--- src/rtl/pipe_hazard_ctrl.sv ---
`default_nettype none
// ============================================================================
// Module   : pipe_hazard_ctrl
// Brief    : Hazard/flush/halt controller for a 5-stage in-order pipeline
//            without forwarding. A 3-slot scoreboard (EXE, MEM, WB) tracks
//            in-flight destinations; RAW hazards stall IF/ID and bubble
//            ID_EXE, taken branches flush IF_ID, HALT drains and parks.
// Revision : 1.0 - initial release
// ============================================================================
module pipe_hazard_ctrl #(
  parameter int REG_ADDR_LEN = 5,
  parameter int CNT_W        = 16
) (
  input  logic                    clk,
  input  logic                    rst_n,
  input  logic                    id_valid,
  input  logic [REG_ADDR_LEN-1:0] id_rs1,
  input  logic                    id_rs1_en,
  input  logic [REG_ADDR_LEN-1:0] id_rs2,
  input  logic                    id_rs2_en,
  input  logic [REG_ADDR_LEN-1:0] id_rd,
  input  logic                    id_rd_en,
  input  logic                    id_is_halt,
  input  logic                    exe_branch_taken,
  output logic                    stall_if,
  output logic                    bubble_id_exe,
  output logic                    flush_if_id,
  output logic                    issue,
  output logic                    halt,
  output logic [CNT_W-1:0]        stall_cycles
);

  typedef enum logic [1:0] {
    RUN    = 2'd0,
    DRAIN  = 2'd1,
    HALTED = 2'd2
  } state_t;

  state_t r_state;
  state_t w_next_state;

  // Scoreboard slots: index 0 = EXE, 1 = MEM, 2 = WB.
  logic [2:0]                   r_slot_v;
  logic [2:0]                   r_slot_rd_en;
  logic [2:0]                   r_slot_halt;
  logic [2:0][REG_ADDR_LEN-1:0] r_slot_rd;

  logic w_match1;
  logic w_match2;
  logic w_hazard;
  logic w_wb_halt;
  logic w_count_en;

  // Source-vs-scoreboard match; WB is included because the register file
  // write is not visible to the same-cycle ID read. r0 never matches.
  always_comb begin
    w_match1 = 1'b0;
    w_match2 = 1'b0;
    for (int i = 0; i < 3; i++) begin
      if (r_slot_v[i] && r_slot_rd_en[i] && (r_slot_rd[i] == id_rs1)) w_match1 = 1'b1;
      if (r_slot_v[i] && r_slot_rd_en[i] && (r_slot_rd[i] == id_rs2)) w_match2 = 1'b1;
    end
    if (id_rs1 == '0) w_match1 = 1'b0;
    if (id_rs2 == '0) w_match2 = 1'b0;
  end

  assign w_hazard  = id_valid & ((id_rs1_en & w_match1) | (id_rs2_en & w_match2));
  assign w_wb_halt = r_slot_v[2] & r_slot_halt[2];

  // State register.
  always_ff @(posedge clk or negedge rst_n) begin
    if (!rst_n) r_state <= RUN;
    else        r_state <= w_next_state;
  end

  // Next-state and pipeline control outputs; flush wins over stall.
  always_comb begin
    w_next_state  = r_state;
    stall_if      = 1'b0;
    bubble_id_exe = 1'b0;
    flush_if_id   = 1'b0;
    issue         = 1'b0;
    w_count_en    = 1'b0;
    case (r_state)
      RUN: begin
        flush_if_id   = exe_branch_taken;
        stall_if      = w_hazard & ~exe_branch_taken;
        bubble_id_exe = w_hazard | exe_branch_taken;
        issue         = id_valid & ~w_hazard & ~exe_branch_taken;
        w_count_en    = w_hazard & ~exe_branch_taken;
        if (issue && id_is_halt) w_next_state = DRAIN;
      end
      DRAIN: begin
        // No older branch can still be in EXE here, so the branch input is ignored.
        stall_if      = 1'b1;
        bubble_id_exe = 1'b1;
        if (w_wb_halt) w_next_state = HALTED;
      end
      HALTED: begin
        stall_if      = 1'b1;
        bubble_id_exe = 1'b1;
      end
      default: w_next_state = RUN;
    endcase
  end

  // Scoreboard shift chain; non-issuing cycles push an invalid entry.
  always_ff @(posedge clk or negedge rst_n) begin
    if (!rst_n) begin
      r_slot_v     <= '0;
      r_slot_rd_en <= '0;
      r_slot_halt  <= '0;
      r_slot_rd    <= '0;
    end else begin
      r_slot_v     <= {r_slot_v[1:0], issue};
      r_slot_rd_en <= {r_slot_rd_en[1:0], issue & id_rd_en};
      r_slot_halt  <= {r_slot_halt[1:0], issue & id_is_halt};
      r_slot_rd    <= {r_slot_rd[1:0], id_rd};
    end
  end

  // Halt flag rises as the HALT instruction retires from WB and stays set.
  always_ff @(posedge clk or negedge rst_n) begin
    if (!rst_n)                              halt <= 1'b0;
    else if ((r_state == DRAIN) && w_wb_halt) halt <= 1'b1;
  end

  // Saturating count of hazard-stall cycles in RUN.
  always_ff @(posedge clk or negedge rst_n) begin
    if (!rst_n) begin
      stall_cycles <= '0;
    end else if (w_count_en && (stall_cycles != {CNT_W{1'b1}})) begin
      stall_cycles <= stall_cycles + {{(CNT_W-1){1'b0}}, 1'b1};
    end
  end

endmodule
`default_nettype wire

--- config.mk ---
export PLATFORM = ihp-sg13g2
export DESIGN_NAME = pipe_hazard_ctrl
export DESIGN_NICKNAME = d
export VERILOG_FILES = /design/src/rtl/pipe_hazard_ctrl.sv
export SDC_FILE = /design/constraint.sdc
export NUM_CORES = 1
export LEC_CHECK = 0
export BUFFER_PORTS_ARGS = -buffer_cell sg13g2_buf_1
export CAP_MARGIN = 20
export CORE_AREA = 18 18 100 103
export DETAILED_ROUTE_END_ITERATION = 10
export DIE_AREA = 0 0 118 121
export GPL_ROUTABILITY_DRIVEN = 0
export GPL_TIMING_DRIVEN = 0
export PLACE_DENSITY = 0.84
export SLEW_MARGIN = 20
export SYNTH_ARGS = -nofsm -noshare
export SYNTH_HDL_FRONTEND = slang
export SYNTH_SLANG_ARGS = --single-unit
--- constraint.sdc ---
create_clock -name clk -period 2.5 [get_ports clk]
set_clock_uncertainty 0.15 [all_clocks]
set_input_delay 0.25 -clock clk [delete_from_list [all_inputs] [get_ports clk]]
set_output_delay 0.25 -clock clk [all_outputs]
set_load 0.01 [all_outputs]
--- ihp-sg13g2_excerpts/config.mk ---
# Excerpt of ihp-sg13g2/config.mk
# A value set with ?= is a default, which the design's own settings replace.
export DONT_USE_CELLS += \
sg13g2_lgcp_1 \
sg13g2_sighold \
sg13g2_slgcp_1 \
sg13g2_dfrbp_2
export CORE_MARGIN ?= 17.5
export PLACE_DENSITY ?= 0.65
export MIN_ROUTING_LAYER    ?= Metal2
export MAX_ROUTING_LAYER    ?= Metal5
--- ihp-sg13g2_excerpts/tech.lef ---
# Excerpt of ihp-sg13g2/lef/sg13g2_tech.lef
LAYER Metal2
  TYPE ROUTING ;
  DIRECTION VERTICAL ;
  PITCH 0.48 ;
  WIDTH 0.20 ;
END Metal2
LAYER Metal3
  TYPE ROUTING ;
  DIRECTION HORIZONTAL ;
  PITCH 0.42 ;
  WIDTH 0.20 ;
END Metal3
LAYER Metal4
  TYPE ROUTING ;
  DIRECTION VERTICAL ;
  PITCH 0.48 ;
  WIDTH 0.20 ;
END Metal4
LAYER Metal5
  TYPE ROUTING ;
  DIRECTION HORIZONTAL ;
  PITCH 0.42 ;
  WIDTH 0.20 ;
END Metal5
# Excerpt of ihp-sg13g2/lef/sg13g2_stdcell.lef
SITE CoreSite
  CLASS CORE ;
  SIZE 0.48 BY 3.78 ;
END CoreSite
--- ihp-sg13g2_excerpts/setRC.tcl ---
# Excerpt of ihp-sg13g2/setRC.tcl
# kohm/um and pF/um, for estimates until the routed wires are extracted.
set_layer_rc -layer Metal2 -resistance 2.53519E-03 -capacitance 1.69121E-04
set_layer_rc -layer Metal3 -resistance 1.54329E-03 -capacitance 1.82832E-04
set_layer_rc -layer Metal4 -resistance 6.31424E-04 -capacitance 1.66454E-04
set_layer_rc -layer Metal5 -resistance 6.84051E-04 -capacitance 8.57431E-05
set_wire_rc -signal -resistance 2.07259E-03 -capacitance 1.73072E-04
set_wire_rc -clock -resistance 2.48603E-03 -capacitance 1.44812E-04
--- ihp-sg13g2_excerpts/cells.lib ---
/* An excerpt, not the whole library; the values are those that the flow read. It holds, for a
   selection of cell families, the type with the most total area after synthesis of the first run.
   Some cells of the worst setup path after layout of the first run are included. Delay tables are
   given for some arcs of that path, cut to the rows and columns near its slews and loads. Where
   several tables fit an arc's edges, the slowest sets its delay; tables that set no delay on this
   path are left out. The other tables are samples, cut to their first index points. Everything else
   is left out. */
/* ihp-sg13g2/lib/sg13g2_stdcell_typ_1p20V_25C.lib */
library (sg13g2_stdcell_typ_1p20V_25C) {
  delay_model : table_lookup;
  capacitive_load_unit (1,pf);
  leakage_power_unit : "1pW";
  time_unit : "1ns";
  voltage_unit : "1V";
  input_threshold_pct_fall : 50;
  input_threshold_pct_rise : 50;
  nom_temperature : 25;
  nom_voltage : 1.2;
  output_threshold_pct_fall : 50;
  output_threshold_pct_rise : 50;
  slew_lower_threshold_pct_fall : 20;
  slew_lower_threshold_pct_rise : 20;
  slew_upper_threshold_pct_fall : 80;
  slew_upper_threshold_pct_rise : 80;
  operating_conditions (sg13g2_stdcell_typ_1p20V_25C) {
    process : 1;
    temperature : 25;
    voltage : 1.2;
  }
  power_lut_template (POWER_7x7ds1) {
    variable_1 : input_transition_time;
    variable_2 : total_output_net_capacitance;
  }
  lu_table_template (TIMING_DELAY_7x7ds1) {
    variable_1 : input_net_transition;
    variable_2 : total_output_net_capacitance;
  }
  power_lut_template (passive_POWER_7x1ds1) {
    variable_1 : input_transition_time;
  }
  cell (sg13g2_a21oi_1) {
    area : 9.072;
    pin (Y) {
      direction : "output";
      function : "!((A1*A2)+B1)";
      max_capacitance : 0.3;
      timing () {
        related_pin : "A1";
        timing_sense : negative_unate;
        timing_type : combinational;
        cell_fall (TIMING_DELAY_7x7ds1) {
          index_1 ("0.0186, 0.0966");
          index_2 ("0.001, 0.0234");
          values ( \
            "0.0394872, 0.134277", \
            "0.0686326, 0.176287" \
          );
        }
      }
    }
    pin (A1) {
      direction : "input";
      capacitance : 0.00301392;
    }
    pin (A2) {
      direction : "input";
      capacitance : 0.00304949;
    }
    pin (B1) {
      direction : "input";
      capacitance : 0.00287829;
    }
  }
  cell (sg13g2_and4_1) {
    area : 14.5152;
    pin (X) {
      direction : "output";
      function : "(A*B*C*D)";
      max_capacitance : 0.3;
      timing () {
        related_pin : "D";
        timing_sense : positive_unate;
        timing_type : combinational;
        cell_rise (TIMING_DELAY_7x7ds1) {
          index_1 ("0.0186, 0.0966, 0.174, 0.3294");
          index_2 ("0.001, 0.0234");
          values ( \
            "0.139669, 0.222515", \
            "0.167619, 0.250848", \
            "0.188147, 0.272422", \
            "0.219707, 0.306693" \
          );
        }
      }
    }
    pin (A) {
      direction : "input";
      capacitance : 0.00236977;
    }
    pin (B) {
      direction : "input";
      capacitance : 0.00249579;
    }
    pin (C) {
      direction : "input";
      capacitance : 0.00249119;
    }
    pin (D) {
      direction : "input";
      capacitance : 0.00249915;
    }
  }
  cell (sg13g2_buf_8) {
    area : 23.5872;
    pin (X) {
      direction : "output";
      function : "A";
      max_capacitance : 2.4;
      timing () {
        related_pin : "A";
        timing_sense : positive_unate;
        timing_type : combinational;
        cell_rise (TIMING_DELAY_7x7ds1) {
          index_1 ("0.3294, 0.6408");
          index_2 ("0.001, 0.1872, 0.312");
          values ( \
            "0.153844, 0.234287, 0.277558", \
            "0.202884, 0.292883, 0.335451" \
          );
        }
      }
    }
    pin (A) {
      direction : "input";
      capacitance : 0.00856578;
    }
  }
  cell (sg13g2_dfrbpq_1) {
    area : 48.9888;
    cell_leakage_power : 510.516;
    pin (Q) {
      direction : "output";
      function : "IQ";
      max_capacitance : 0.3;
      timing () {
        related_pin : "CLK";
        timing_sense : non_unate;
        timing_type : rising_edge;
        cell_rise (TIMING_DELAY_7x7ds1) {
          index_1 ("0.0186, 0.0966, 0.174");
          index_2 ("0.001, 0.0234");
          values ( \
            "0.156312, 0.221556", \
            "0.193883, 0.259702", \
            "0.219552, 0.28525" \
          );
        }
      }
    }
    pin (CLK) {
      direction : "input";
      capacitance : 0.00276968;
      internal_power () {
        rise_power (passive_POWER_7x1ds1) {
          index_1 ("0.0186, 0.0966, 0.174");
          values ( \
            "0.0110468, 0.0106605, 0.0106869" \
          );
        }
      }
    }
    pin (D) {
      direction : "input";
      capacitance : 0.00141962;
    }
    pin (RESET_B) {
      direction : "input";
      capacitance : 0.00508666;
    }
    ff (IQ,IQN) {
      clear : "RESET_B'";
      clocked_on : "CLK";
      next_state : "D";
    }
  }
  cell (sg13g2_nand4_1) {
    area : 10.8864;
    cell_leakage_power : 91.5718;
    pin (Y) {
      direction : "output";
      function : "!(A*B*C*D)";
      max_capacitance : 0.3;
      timing () {
        related_pin : "B";
        timing_sense : negative_unate;
        timing_type : combinational;
        cell_fall (TIMING_DELAY_7x7ds1) {
          index_1 ("0.0186, 0.0966, 0.174");
          index_2 ("0.001, 0.0234");
          values ( \
            "0.0712232, 0.249198", \
            "0.0971045, 0.281225", \
            "0.115536, 0.311595" \
          );
        }
      }
    }
    pin (A) {
      direction : "input";
      capacitance : 0.00287103;
    }
    pin (B) {
      direction : "input";
      capacitance : 0.00301034;
    }
    pin (C) {
      direction : "input";
      capacitance : 0.00302907;
    }
    pin (D) {
      direction : "input";
      capacitance : 0.00299934;
    }
  }
  cell (sg13g2_nor2_1) {
    area : 7.2576;
    cell_leakage_power : 82.9235;
    pin (Y) {
      direction : "output";
      function : "!(A+B)";
      max_capacitance : 0.3;
    }
    pin (A) {
      direction : "input";
      capacitance : 0.00304068;
    }
    pin (B) {
      direction : "input";
      capacitance : 0.00291906;
    }
  }
  cell (sg13g2_nor3_2) {
    area : 16.3296;
    pin (Y) {
      direction : "output";
      function : "!(A+B+C)";
      max_capacitance : 0.6;
      timing () {
        related_pin : "C";
        timing_sense : negative_unate;
        timing_type : combinational;
        cell_rise (TIMING_DELAY_7x7ds1) {
          index_1 ("0.0966, 0.174, 0.3294");
          index_2 ("0.001, 0.0468");
          values ( \
            "0.0695274, 0.282839", \
            "0.0837911, 0.313448", \
            "0.103388, 0.372808" \
          );
        }
      }
    }
    pin (A) {
      direction : "input";
      capacitance : 0.00575969;
    }
    pin (B) {
      direction : "input";
      capacitance : 0.0057518;
    }
    pin (C) {
      direction : "input";
      capacitance : 0.00557185;
    }
  }
  cell (sg13g2_o21ai_1) {
    area : 9.072;
    cell_leakage_power : 126.64;
    pin (Y) {
      direction : "output";
      function : "!((A1+A2)*B1)";
      max_capacitance : 0.3;
      timing () {
        related_pin : "B1";
        timing_sense : negative_unate;
        timing_type : combinational;
        when : "(!A1 * A2)";
        cell_rise (TIMING_DELAY_7x7ds1) {
          index_1 ("0.0186, 0.0966");
          index_2 ("0.0234, 0.039");
          values ( \
            "0.103863, 0.156151", \
            "0.147256, 0.200681" \
          );
        }
      }
    }
    pin (A1) {
      direction : "input";
      capacitance : 0.00337155;
    }
    pin (A2) {
      direction : "input";
      capacitance : 0.0033406;
    }
    pin (B1) {
      direction : "input";
      capacitance : 0.00320963;
    }
  }
  cell (sg13g2_xor2_1) {
    area : 14.5152;
    cell_leakage_power : 184.817;
    pin (X) {
      direction : "output";
      function : "(A^B)";
      max_capacitance : 0.3;
      internal_power () {
        related_pin : "B";
        rise_power (POWER_7x7ds1) {
          index_1 ("0.0186, 0.0966");
          index_2 ("0.001, 0.0234, 0.039");
          values ( \
            "0.00742155, 0.00698425, 0.00675817", \
            "0.00669373, 0.00663575, 0.00648968" \
          );
        }
      }
    }
    pin (A) {
      direction : "input";
      capacitance : 0.00574527;
    }
    pin (B) {
      direction : "input";
      capacitance : 0.00513561;
    }
  }
}
# Word level (Yosys, flattened, before mapping)
# Cells that the tools add are included.
# word_totals
reg_bits,43
output_inout_bits,21
wordCells,68
in_bits,23
# op_classes
addsub,1
n_eq_ne,11
n_reduce_logical,17
muxes,16
bitwise,14
# op_table
cell,count
5-bit equality test,6
16-bit by 1-bit adder with 16-bit output (second input constant),1
16-bit inequality test (second input constant),1
1-bit logical AND,12
1-bit 2-to-1 mux,11
5-bit logical NOT,2
1-bit AND,9
2-bit one-hot mux with 3 select lines,1
2-bit 2-to-1 mux,2
2-bit inequality test (second input constant),2
1-bit one-hot mux with 2 select lines,2
1-bit inverter,3
3-bit AND reduction,1
2-bit by 1-bit equality test with 1-bit output (second input constant),1
2-bit equality test (second input constant),1
2-bit logical NOT,1
1-bit OR,2
2-bit OR reduction,1

# Longest topological paths before layout
# Gate-level depths: netlist of the first run.
# logic_depth
ltp_word,15
depth_mapped,8
mapped_depth_nobuf,7

# Worst setup path after synthesis of the first run
# No wires, ideal clock.
# synth_timing
path_kind,input port to flip-flop
start,in id_rs1[0]
end,reg stall_cycles[5]
arrival_time_ps,1204
setup_slack_ps,1018
cell_stages,8
setup_ps,129
required_time_ps,2221
path_buffers,1
cell_sequence,xor2_1 -> nor4_2 -> nand4_1 -> a21oi_2 -> o21ai_1 -> buf_8 -> nor3_1 -> xnor2_1
# synth_between
elab_chain_cells,12
word_cells_on_any_way,17
cone_classes,eq/ne: 3; mux: 5; bitwise: 4; reduce/logical: 5
# synth_rtl
item,line,source
"start, declared",17,"input logic [REG_ADDR_LEN-1:0] id_rs1,"
5-bit equality test,60,if (r_slot_v[i] && r_slot_rd_en[i] && (r_slot_rd[i] == id_rs1)) w_match1 = 1'b1;
1-bit logical AND,60,
1-bit 2-to-1 mux (3 in a row),60,
1-bit 2-to-1 mux *,63,if (id_rs1 == '0) w_match1 = 1'b0;
1-bit AND *,67,assign w_hazard = id_valid & ((id_rs1_en & w_match1) | (id_rs2_en & w_match2));
1-bit OR *,67,
1-bit AND *,67,
1-bit AND *,90,w_count_en = w_hazard & ~exe_branch_taken;
1-bit 2-to-1 mux *,84,case (r_state)
1-bit logical AND *,132,end else if (w_count_en && (stall_cycles != {CNT_W{1'b1}})) begin
"end signal, assigned",133,"stall_cycles <= stall_cycles + {{(CNT_W-1){1'b0}}, 1'b1};"
"end, declared",30,output logic [CNT_W-1:0] stall_cycles
# Every way passes the cells marked *; elsewhere a longest branch is shown, timed or not.
# A chain may end at the register's enable or synchronous reset.

# Final worst setup path of the first run
# layout_timing
start,reg stall_cycles[2]
end,reg stall_cycles[3]
# layout_between
elab_chain_cells,2
word_cells_on_any_way,3
cone_classes,add/sub: 1; eq/ne: 1; reduce/logical: 1
# layout_rtl
item
"parallel branches: the longest is 2 deep, another holds 16-bit by 1-bit adder with 16-bit output"
# Parallel ways; which one is timed is not known.

# The excerpt's cells in the synthesized netlist of the first run
# synth_cells_by_type
cell_type,count,area_um2
dfrbpq_1,43,2106.5
xor2_1,35,508.0
nor2_1,14,101.6
nand4_1,5,54.4
o21ai_1,6,54.4
and4_1,2,29.0
buf_8,1,23.6
a21oi_1,2,18.1
nor3_2,1,16.3
other types (16),59,631.3
total,168,3543.4

# Slew, load and delay along the final worst setup path of the first run
# With extracted wires. A load is pins plus wire; the timer also models wire resistance, so a delay can differ from the table's value at that load.
# layout_launch
path_kind,flip-flop to flip-flop
launch_clk_at_ns,0.2220
# layout_path_arcs
cell_type,pins,edges,wire_delay_in_ns,input_transition_ns,load_pF,arc_delay_ns,out_arrival_ns
dfrbpq_1,CLK -> Q,rise -> rise,0.0000,0.0432,0.0216,0.2282,0.4501
nand4_1,B -> Y,rise -> fall,0.0002,0.0948,0.0155,0.2156,0.6660
nor3_2,C -> Y,fall -> rise,0.0001,0.2024,0.0165,0.1675,0.8336
and4_1,D -> X,rise -> rise,0.0002,0.1548,0.0133,0.2291,1.0629
a21oi_1,A1 -> Y,rise -> fall,0.0002,0.0773,0.0038,0.0746,1.1377
o21ai_1,B1 -> Y,fall -> rise,0.0000,0.0517,0.0322,0.1518,1.2895
buf_8,A -> X,rise -> rise,0.0006,0.3398,0.0130,0.1607,1.4507
buf_1,A -> X,rise -> rise,0.0000,0.0355,0.0415,0.1729,1.6237
nor2_1,B -> Y,rise -> fall,0.0005,0.1742,0.0059,0.0762,1.7004
xor2_1,B -> X,fall -> fall,0.0000,0.0518,0.0032,0.1002,1.8006
# layout_capture
arrival_time_ns,1.8006
required_time_ns,2.4543
setup_slack_ns,0.6537

==> reports/results.txt, run 1 <==
n_diodes -> 0
nets@finish -> 258
CP Cell Sequence -> nand4_1, nor3_2, and4_1, a21oi_1, o21ai_1, buf_8, buf_1, nor2_1, xor2_1
Tightest Pin Transition -> 0.340 ns
most common cell after layout, fill and taps aside -> buf_1
minimum clock period -> 1.85 ns
Synthesized Nets -> 191
synthesis-stage register bit count -> 43
critical path arrival -> 1.80 ns
first-pass GRT wire length -> 9410 um
power per cell area -> 328 nW/um^2
hpwl dp -> 4690 um
# H-tree levels -> 3
Sum Neg Setup Slack -> 0 ns
Vias -> 1,320
hold_ws -> 0.0330 ns
fin. max-slew vios -> 0
initial antenna violation count -> 0
CTS root buffer -> buf_4
die height -> 121 um
CP startpoint kind -> register
DR WL/cell -> 24.5 um
CP Buf/Inv Count -> 2
Metal2 Use GR -> 15.5%
Rows -> 22
GRT Util Overall -> 6.14%
TritonCTS Sinks -> 43
worst relative slew slack -> 86.4%
TritonRoute pass-1 iters -> 4
die area -> 14,300 sq um
Final ANT Viol Nets -> 0
status -> complete, no violations
slowest stage delay, CP -> 0.23 ns
post-synthesis sequential area ratio -> 59.4%
clk slew on worst S/H paths -> 0.04 ns
Initial Utilization -> 52.2%
Max Buffers Root-to-Sink -> 2
CTS tree -> done
CTS hold repair buffers -> 5
# resized after CTS -> 0
vias in the first global route -> 1,515
maximum clock rate -> 542 MHz
yosys warns -> 1
Setup CP Type -> reg -> reg
Area Overhead vs Synth -> 17.2%
n_taps -> 0
pins over their fanout limit -> 0
DR vias/cell -> 5.55
Pleak -> 184 nW
synth unique cells -> 25
slowest CP cell -> dfrbpq_1
count of input and output buffers -> 43
RSZ-0062 raised after global routing -> false
Clk Latency, worst-skew pair -> 0.22 ns
CP max FO -> 8
Metal3 Track Usage GR -> 9.82%
largest net degree at the start of global routing -> 9
Overflow after GRT -> 0
most frequent cells in the layout -> buf_1 (51), dfrbpq_1 (43), xor2_1 (35)
Worst VDD drop -> 2.58 mV
CP Capture Type -> register
Core Footprint -> 6790 sq um
Starting DRT DRC Count -> 48
max-cap violations -> 0
Top Usage Layer GRT -> Metal2
delay-heaviest family, CP -> simple AND/OR/NAND/NOR gates
Mapped Cells -> 168
Tcrit/Tclk final -> 73.9%
Post-CTS Setup Inserts -> 0
Final setup viols -> 0
Metal4 usage -> 0%
routed wire length -> 5830 um
TritonCTS Buffers -> 9
syn avg cell area -> 21.1 sq um
I/O pin count -> 44
drt drc -> 0
share of cells above drive strength 1 -> 6.30%
Worst EP required -> 2.45 ns
Mapped Area -> 3540 sq um
Hold Path Class -> in -> reg
Die Span X -> 118 um
Hold Fails Final Rpt -> 0
==> cells by family (layout without fill, tap and decap cells) <==
group	Yosys count	count (layout)	synth area share (%)
and+or+nand+nor	55	55	15.4
AOI/OAI and AO/OA	14	14	4.14
xor gates and xnor gates	45	45	18.4
muxes	1	1	0.512
buffers and inverters	10	80	2.05
DFF	43	43	59.4
==> power by group <==
group	switching [mW]	internal [mW]	total (mW)
clock network	0.146	0.138	0.285
logic	0.0552	0.0508	0.106
registers	0.0207	0.953	0.974
==> cell usage after synthesis (all sizes together) <==
master / n / area share [%]
a21o: 1 / 0.36
a21oi: 4 / 1.3
a22oi: 3 / 0.92
and2: 3 / 0.77
and4: 2 / 0.82
buf: 1 / 0.67
dfrbpq: 43 / 59
inv: 9 / 1.4
mux2: 1 / 0.51
nand2: 4 / 0.82
nand2b: 2 / 0.51
nand3: 4 / 1.0
nand3b: 1 / 0.36
nand4: 5 / 1.5
nor2: 14 / 2.9
nor3: 8 / 2.3
nor4: 9 / 3.4
o21ai: 6 / 1.5
or2: 1 / 0.26
or4: 2 / 0.82
xnor2: 10 / 4.1
xor2: 35 / 14
==> path summary, 6_finish.rpt <==
kind / start / endpoint / slack (ns) / cells past startpoint
max: stall_cycles[2] / stall_cycles[3] / 0.65 / 9
min: id_rd_en / r_slot_rd_en[0] / 0.03 / 2
max reg2reg: stall_cycles[2] / stall_cycles[3] / 0.65 / 9
min reg2reg: r_slot_halt[1] / r_slot_halt[2] / 0.04 / 0
max in group asynchronous: rst_n / r_slot_rd[5] / 1.43 / 4
min in group asynchronous: rst_n / r_slot_rd[14] / 0.22 / 2
==> metrics by stage <==
| step | instances | worst slack (ns) | utilization, % | area, sq um | total power [mW] |
|---|---|---|---|---|---|
| 6_report | 238 | 0.654 | 61.2 | 4150 | 1.36 |
| 2_1_floorplan | 168 | 1.02 | - | 3540 | 1.04 |
| 5_1_grt | 238 | 0.485 | 61.2 | 4150 | 1.41 |
| 4_1_cts | 238 | 0.620 | 61.2 | 4150 | 1.38 |
| 3_3_place_gp | 211 | 0.668 | 56.8 | 3860 | 1.08 |
| 3_5_place_dp | 219 | 0.489 | 57.7 | 3910 | 1.09 |
==> sequential cells by signal, summed over array words and instances, names as in the netlist <==
register / flops
halt: 1
r_slot_rd: 15
stall_cycles: 16
r_slot_halt: 3
r_slot_rd_en: 3
r_state: 2
r_slot_v: 3
==> final cells by class <==
type,count,area [sq um]
plain buffers,1,23.6
fillers,351,2630
clock inverters,5,27.2
inverters,9,49.0
repair buffers,56,452
clock buffers,9,131
multi-input cells,115,1360
flip-flops and latches,43,2110
==> per-layer routing <==
layer   wire length, um  part of all wire (%)  up-vias
Metal4               71                   1.2        0
Metal1                -                     -      747
Metal5                0                     0        -
Metal2             3210                    55      559
Metal3             2550                    44       14
No activity file was read; power rests on OpenSTA's default activity.
==> run 2, diff against run 1 <==
--- a/config.mk
+++ b/config.mk
@@ -7,12 +7,12 @@
 export LEC_CHECK = 0
 export BUFFER_PORTS_ARGS = -buffer_cell sg13g2_buf_1
 export CAP_MARGIN = 20
-export CORE_AREA = 18 18 100 103
+export CORE_AREA = 18 18 101 104
 export DETAILED_ROUTE_END_ITERATION = 10
-export DIE_AREA = 0 0 118 121
+export DIE_AREA = 0 0 119 122
 export GPL_ROUTABILITY_DRIVEN = 0
 export GPL_TIMING_DRIVEN = 0
-export PLACE_DENSITY = 0.84
+export PLACE_DENSITY = 0.82
 export SLEW_MARGIN = 20
 export SYNTH_ARGS = -nofsm -noshare
 export SYNTH_HDL_FRONTEND = slang
==> constraint.sdc (replaced) <==
create_clock -name clk -period 1.7 [get_ports clk]
set_clock_uncertainty 0.15 [all_clocks]
set_input_delay 0.17 -clock clk [delete_from_list [all_inputs] [get_ports clk]]
set_output_delay 0.17 -clock clk [all_outputs]
set_load 0.01 [all_outputs]
==> run 2 against run 1 <==
Sequential power rose by 47%. First-iteration DRC count fell by 2.1%. Die area rose by 1.7%. Final area rose by 4.8%.
==> reports/results.txt, run 2 (synthesis gave the netlist of run 1 again) <==
Initial Utilization -> 51.6% (was 52.2%)
final worst setup slack -> 0.0516 ns (was 0.654 ns)
Area after DPL -> 3920 sq um (was 3910 sq um)
R2R setup slack -> 0.11 ns (was 0.65 ns)
DR vias/cell -> 5.67 (was 5.55)
Largest register FFs -> 16 (unchanged)
Tcrit/Tclk final -> 97.0%
minimum clock period -> 1.65 ns
I/O pin count -> 44 (unchanged)
maximum clock rate -> 607 MHz
Worst R2R Path Depth -> 8 (was 9)
reg-to-reg endpoint -> stall_cycles[13] (was stall_cycles[3])
CTS tree -> done (unchanged)
CP startpoint kind -> register (unchanged)
CTS root buffer -> buf_4 (unchanged)
CP Capture Type -> output port (was register)
count of input and output buffers -> 43 (unchanged)
Regs by FF count -> stall_cycles: 16 flops, r_slot_rd: 15 flops (unchanged)
# H-tree levels -> 3 (unchanged)
Final setup viols -> 0 (unchanged)
Starting DRT DRC Count -> 47 (was 48)
Pleak -> 182 nW (was 184 nW)
DR WL/cell -> 25.2 um (was 24.5 um)
share of cells above drive strength 1 -> 11.2% (was 6.30%)
CP max FO -> 4 (was 8)
largest net degree at the start of global routing -> 9 (unchanged)
power per cell area -> 464 nW/um^2 (was 328 nW/um^2)
critical path arrival -> 1.33 ns (was 1.80 ns)
Reg with most FFs -> stall_cycles (unchanged)
nets@finish -> 271 (was 258)
Max Buffers Root-to-Sink -> 2 (unchanged)
crit path from -> r_slot_rd[14] (was stall_cycles[2])
Die Span X -> 119 um (was 118 um)
Hold Fails Final Rpt -> 0 (unchanged)
first-pass GRT wire length -> 9710 um (was 9410 um)
Overflow after GRT -> 0 (unchanged)
most common cell after layout, fill and taps aside -> buf_1 (unchanged)
Clk Latency, worst-skew pair -> 0.22 ns (about the same)
Worst VDD drop -> 3.04 mV (was 2.58 mV)
vias in the first global route -> 1,501 (was 1,515)
r2r startpoint -> stall_cycles[0] (was stall_cycles[2])
Worst EP required -> 1.38 ns (was 2.45 ns)
Final Cell Area -> 4350 sq um (was 4150 sq um)
status -> complete, no violations (unchanged)
Tightest Pin Transition -> 0.249 ns (was 0.340 ns)
TritonCTS Buffers -> 9 (unchanged)
fin. max-slew vios -> 0 (unchanged)
Core Util, Final -> 63.4% (was 61.2%)
pins over their fanout limit -> 0 (unchanged)
n_taps -> 0 (unchanged)
RSZ-0062 raised after global routing -> true (was false)
Area Overhead vs Synth -> 22.9% (was 17.2%)
worst relative slew slack -> 90.1% (was 86.4%)
TritonCTS Sinks -> 43 (unchanged)
Rows -> 22 (unchanged)
Setup CP Type -> reg -> out (was reg -> reg)
die area -> 14,500 sq um (was 14,300 sq um)
hpwl dp -> 4830 um (was 4690 um)
clk slew on worst S/H paths -> 0.04 ns (about the same)
critical path endpoint -> bubble_id_exe (was stall_cycles[3])
Core Footprint -> 6870 sq um (was 6790 sq um)
Hold Path Class -> reg -> reg (was in -> reg)
initial antenna violation count -> 0 (unchanged)
routed wire length -> 6310 um (was 5830 um)
Place WS -> -0.218 ns (was 0.489 ns)
Vias -> 1,422 (was 1,320)
n_diodes -> 0 (unchanged)
TritonRoute pass-1 iters -> 4 (unchanged)
most frequent cells in the layout -> buf_1 (57), dfrbpq_1 (41), xor2_1 (35) (was buf_1 (51), dfrbpq_1 (43), xor2_1 (35))
GRT Util Overall -> 6.25% (was 6.14%)
die height -> 122 um (was 121 um)
Sum Neg Setup Slack -> 0 ns (unchanged)
Final ANT Viol Nets -> 0 (unchanged)
max-cap violations -> 0 (unchanged)
drt drc -> 0 (unchanged)
-- run 2: changes by cell type in the layout (fill, tap and decap cells not counted) --
cell           previous run  this run
buf_2                     0         4
nor2_1                   14        12
dfrbpq_2                  0         2
nor3_1                    7         4
nor4_1                    7         6
nor4_2                    2         3
dlygate4sd3_1             5         7
dfrbpq_1                 43        41
nor2_2                    0         2
buf_1                    51        57
nor3_2                    1         4
buf_16                    0         1
-- run 2: what timing repair did --
| item | in CTS | in global routing |
|---|---|---|
| setup buffers | 4 | 6 |
| endpoints found under the setup margin | 8 | 15 |
| endpoints found under the hold margin | 7 | 0 |
| hold buffers | 7 | 0 |
| pin swaps | 4 | 5 |
| resized for setup | 1 | 14 |
| gates cloned | 0 | 0 |
-- run 2: power by group --
group	internal, mW	total [mW]	switching, mW
combinational	0.0821	0.169	0.0869
clock	0.203	0.416	0.213
sequential	1.40	1.43	0.0306
total	1.69	2.02	0.331
-- run 2: layout make-up --
type | count | area, sq um
fill | 337 | 2510
sequential | 43 | 2110
multi-input combinational | 115 | 1400
timing repair buffer | 69 | 610
clock buffer | 9 | 131
inverter | 9 | 49.0
clock inverter | 5 | 27.2
buffer | 1 | 23.6
-- run 2: worst min path at each step --
stage               cells past startpoint  slack, ns           start              to
global placement                        0       0.04  r_slot_halt[1]  r_slot_halt[2]
CTS                                     0       0.05  r_slot_halt[1]  r_slot_halt[2]
detailed placement                      0       0.04  r_slot_halt[1]  r_slot_halt[2]
finish                                  0       0.05  r_slot_halt[1]  r_slot_halt[2]
floorplan                               0       0.03  r_slot_halt[0]  r_slot_halt[1]
global route                            0       0.06  r_slot_halt[0]  r_slot_halt[1]
-- run 2: per-layer routing --
layer	GRT usage, %	wire, um	vias up	share of wire (%)
Metal2	17.9	3720	613	59
Metal4	0	202	0	3.2
Metal3	8.47	2390	35	38
Metal1	-	-	774	-
Metal5	0	0	-	0
-- run 2: metrics by stage --
stage / cells / total power, mW / hold slack, ns
floorplan: 168 / 1.52 / 0.0336
global placement: 211 / 1.59 / 0.0356
detailed placement: 220 / 1.60 / 0.0389
CTS: 245 / 2.02 / 0.0510
global route: 251 / 2.09 / 0.0589
finish: 251 / 2.02 / 0.0499
-- run 2: worst max-delay path: stages, from the launching register on --
cell and delay (ns):
dfrbpq_1 0.20, xor2_1 0.10, nor4_1 0.19, a22oi_1 0.13, a21oi_2 0.13, buf_1 0.10
o21ai_1 0.06, a22oi_1 0.09, buf_2 0.11
==> run 3, diff against run 2 <==
==> config.mk (replaced) <==
export PLATFORM = ihp-sg13g2
export DESIGN_NAME = pipe_hazard_ctrl
export DESIGN_NICKNAME = d
export VERILOG_FILES = /design/src/rtl/pipe_hazard_ctrl.sv
export SDC_FILE = /design/constraint.sdc
export NUM_CORES = 1
export LEC_CHECK = 0
export CAP_MARGIN = 20
export CORE_AREA = 18 18 100 103
export DETAILED_ROUTE_END_ITERATION = 10
export DIE_AREA = 0 0 118 121
export DONT_BUFFER_PORTS = 1
export GPL_ROUTABILITY_DRIVEN = 0
export GPL_TIMING_DRIVEN = 1
export PLACE_DENSITY = 0.76
export SLEW_MARGIN = 20
export SYNTH_ARGS = -nofsm -noshare
export SYNTH_HDL_FRONTEND = slang
export SYNTH_SLANG_ARGS = --single-unit
export TNS_END_PERCENT = 30
==> run 3 against run 2 <==
Setup slack improved by 0.018 ns. Die area decreased by 1.7%. Clock-buffer cell count unchanged. Critical endpoint is now stall_if.
==> reports/results.txt, run 3 (synthesis gave the netlist of run 1 again) <==
RSZ-0062 raised after global routing -> true (unchanged)
critical path arrival -> 1.31 ns (was 1.33 ns)
Overflow after GRT -> 0 (unchanged)
CP startpoint kind -> register (unchanged)
DR WL/cell -> 30.0 um (was 25.2 um)
Top Metal Used -> Metal5 (was Metal4)
count of input and output buffers -> 0 (was 43)
minimum clock period -> 1.63 ns (was 1.65 ns)
Clk Latency, worst-skew pair -> 0.23 ns (was 0.22 ns)
delay-heaviest family, CP -> compound AO/OA/AOI/OAI gates (unchanged)
TritonCTS Buffers -> 9 (unchanged)
Die Span X -> 118 um (was 119 um)
hpwl dp -> 4460 um (was 4830 um)
Largest register FFs -> 16 (unchanged)
Placed Cells -> 177 (was 220)
CTS root buffer -> buf_4 (unchanged)
Rows -> 22 (unchanged)
maximum clock rate -> 613 MHz (was 607 MHz)
Max Buffers Root-to-Sink -> 2 (unchanged)
Worst VDD drop -> 4.40 mV (was 3.04 mV)
most common cell after layout, fill and taps aside -> dfrbpq_1 (was buf_1)
CP Cell Sequence -> xor2_1, nor4_1, a22oi_1, a21oi_2, nor2_1, o21ai_1 (was xor2_1, nor4_1, a22oi_1, a21oi_2, buf_1, o21ai_1, a22oi_1, buf_2)
sequential share of power -> 72.0% (was 71.0%)
Final setup viols -> 0 (unchanged)
r2r startpoint -> r_slot_rd[8] (was stall_cycles[0])
Core Footprint -> 6790 sq um (was 6870 sq um)
first-pass GRT wire length -> 9420 um (was 9710 um)
nets@finish -> 228 (was 271)
largest net degree at the start of global routing -> 44 (was 9)
Clk pwr share -> 21.3% (was 20.6%)
# H-tree levels -> 3 (unchanged)
Final ANT Viol Nets -> 0 (unchanged)
worst relative slew slack -> 90.7% (was 90.1%)
status -> complete, no violations (unchanged)
Hold Path Class -> reg -> reg (unchanged)
CP Buf/Inv Count -> 0 (was 2)
Reg with most FFs -> stall_cycles (unchanged)
power per cell area -> 501 nW/um^2 (was 464 nW/um^2)
I/O pin count -> 44 (unchanged)
die height -> 121 um (was 122 um)
share of cells above drive strength 1 -> 8.65% (was 11.2%)
Pwr Total -> 1.99 mW (was 2.02 mW)
Regs by FF count -> stall_cycles: 16 flops, r_slot_rd: 15 flops (unchanged)
Layout Cells excl Fill -> 208 (was 251)
Worst EP required -> 1.38 ns (about the same)
routed wire length -> 6230 um (was 6310 um)
Pleak -> 195 nW (was 182 nW)
slowest CP cell -> dfrbpq_1 (unchanged)
Int Power -> 1.67 mW (was 1.69 mW)
CTS tree -> done (unchanged)
crit path from -> r_slot_rd[8] (was r_slot_rd[14])
max-cap violations -> 0 (unchanged)
Metal4 wire len -> 316 um (was 202 um)
drt drc -> 0 (unchanged)
CP Capture Type -> output port (unchanged)
Switching Power -> 321 uW (was 331 uW)
CP max FO -> 4 (unchanged)
Tcrit/Tclk final -> 95.9% (was 97.0%)
pins over their fanout limit -> 0 (unchanged)
switching share of total power -> 16.2% (was 16.4%)
min-delay src -> r_slot_halt[0] (was r_slot_halt[1])
Starting DRT DRC Count -> 77 (was 47)
GRT Util Overall -> 6.24% (was 6.25%)
clk slew on worst S/H paths -> 0.05 ns (was 0.04 ns)
Area Overhead vs Synth -> 12.1% (was 22.9%)
Routed Metal2 length -> 3440 um (was 3720 um)
Tightest Pin Transition -> 0.232 ns (was 0.249 ns)
vias in the first global route -> 1,372 (was 1,501)
fin. max-slew vios -> 0 (unchanged)
Metal3 wire len -> 2470 um (was 2390 um)
initial antenna violation count -> 0 (unchanged)
Setup CP Type -> reg -> out (unchanged)
n_diodes -> 0 (unchanged)
R2R setup slack -> 0.12 ns (was 0.11 ns)
Comb power frac -> 6.6% (was 8.4%)
TritonCTS Sinks -> 43 (unchanged)
slowest stage delay, CP -> 0.21 ns (was 0.20 ns)
n_taps -> 0 (unchanged)
TritonRoute pass-1 iters -> 4 (unchanged)
Initial Utilization -> 52.2% (was 51.6%)
Vias -> 1,355 (was 1,422)
die area -> 14,300 sq um (was 14,500 sq um)
most frequent cells in the layout -> dfrbpq_1 (43), xor2_1 (35), buf_1 (17) (was buf_1 (57), dfrbpq_1 (41), xor2_1 (35))
Hold Fails Final Rpt -> 0 (unchanged)
DR vias/cell -> 6.51 (was 5.67)
-- run 3: power groups by stage --
stage	Sequential (mW)	Combinational (mW)	Clock (mW)
after floorplan	1.44	0.0813	0
after global placement	1.45	0.0984	0
after detailed placement	1.45	0.101	0
after CTS	1.44	0.126	0.435
after global routing	1.44	0.145	0.473
final	1.43	0.132	0.424
-- run 3: timing repair --
| action | CTS | global route |
|---|---|---|
| setup buffers | 2 | 0 |
| gates resized for setup | 0 | 3 |
| pin swaps | 1 | 1 |
| setup endpoints to repair | 1 | 4 |
| hold buffers | 8 | 0 |
| endpoints found under the hold margin | 51 | 0 |
-- run 3: area by class of cell --
cell class | count | area [sq um]
clock buffer | 9 | 131
clock inverter | 5 | 27.2
fill | 352 | 2810
inverter | 9 | 49.0
multi-input combinational | 115 | 1390
sequential | 43 | 2110
timing repair buffer | 27 | 272
-- run 3: path summary, 6_finish.rpt --
check	cells past startpoint	endpoint
max	6	stall_if
min	0	r_slot_halt[1]
max reg2reg	8	stall_cycles[5]
min reg2reg	0	r_slot_halt[1]
max in group asynchronous	3	r_slot_rd[13]
min in group asynchronous	2	stall_cycles[8]
-- run 3: worst reg2reg max path: stages, from the launching register on --
cell,delay (ns)
dfrbpq_1,0.21
xor2_1,0.12
nor4_1,0.19
a22oi_1,0.13
a21oi_2,0.14
o21ai_1,0.11
buf_2,0.14
nor3_1,0.14
xnor2_1,0.13
-- run 3: per-stage QoR --
stage,hold WS [ns],instance area (sq um),TNS [ns],setup WS (ns),utilization [%]
CTS,0.0475,3900,0,0.0356,57.4
floorplan,0.0336,3540,0,0.251,-
finish,0.0459,3970,0,0.0700,58.5
detailed placement,0.0363,3590,-0.0250,-0.0250,53.0
global route,0.0516,3970,-0.0146,-0.0134,58.5
global placement,0.0367,3590,0,0.0925,53.0
-- run 3: layer usage --
layer	vias up	global-route usage (%)
Metal1	691	-
Metal2	610	17.5
Metal3	52	8.32
Metal4	2	0.588
Metal5	-	0
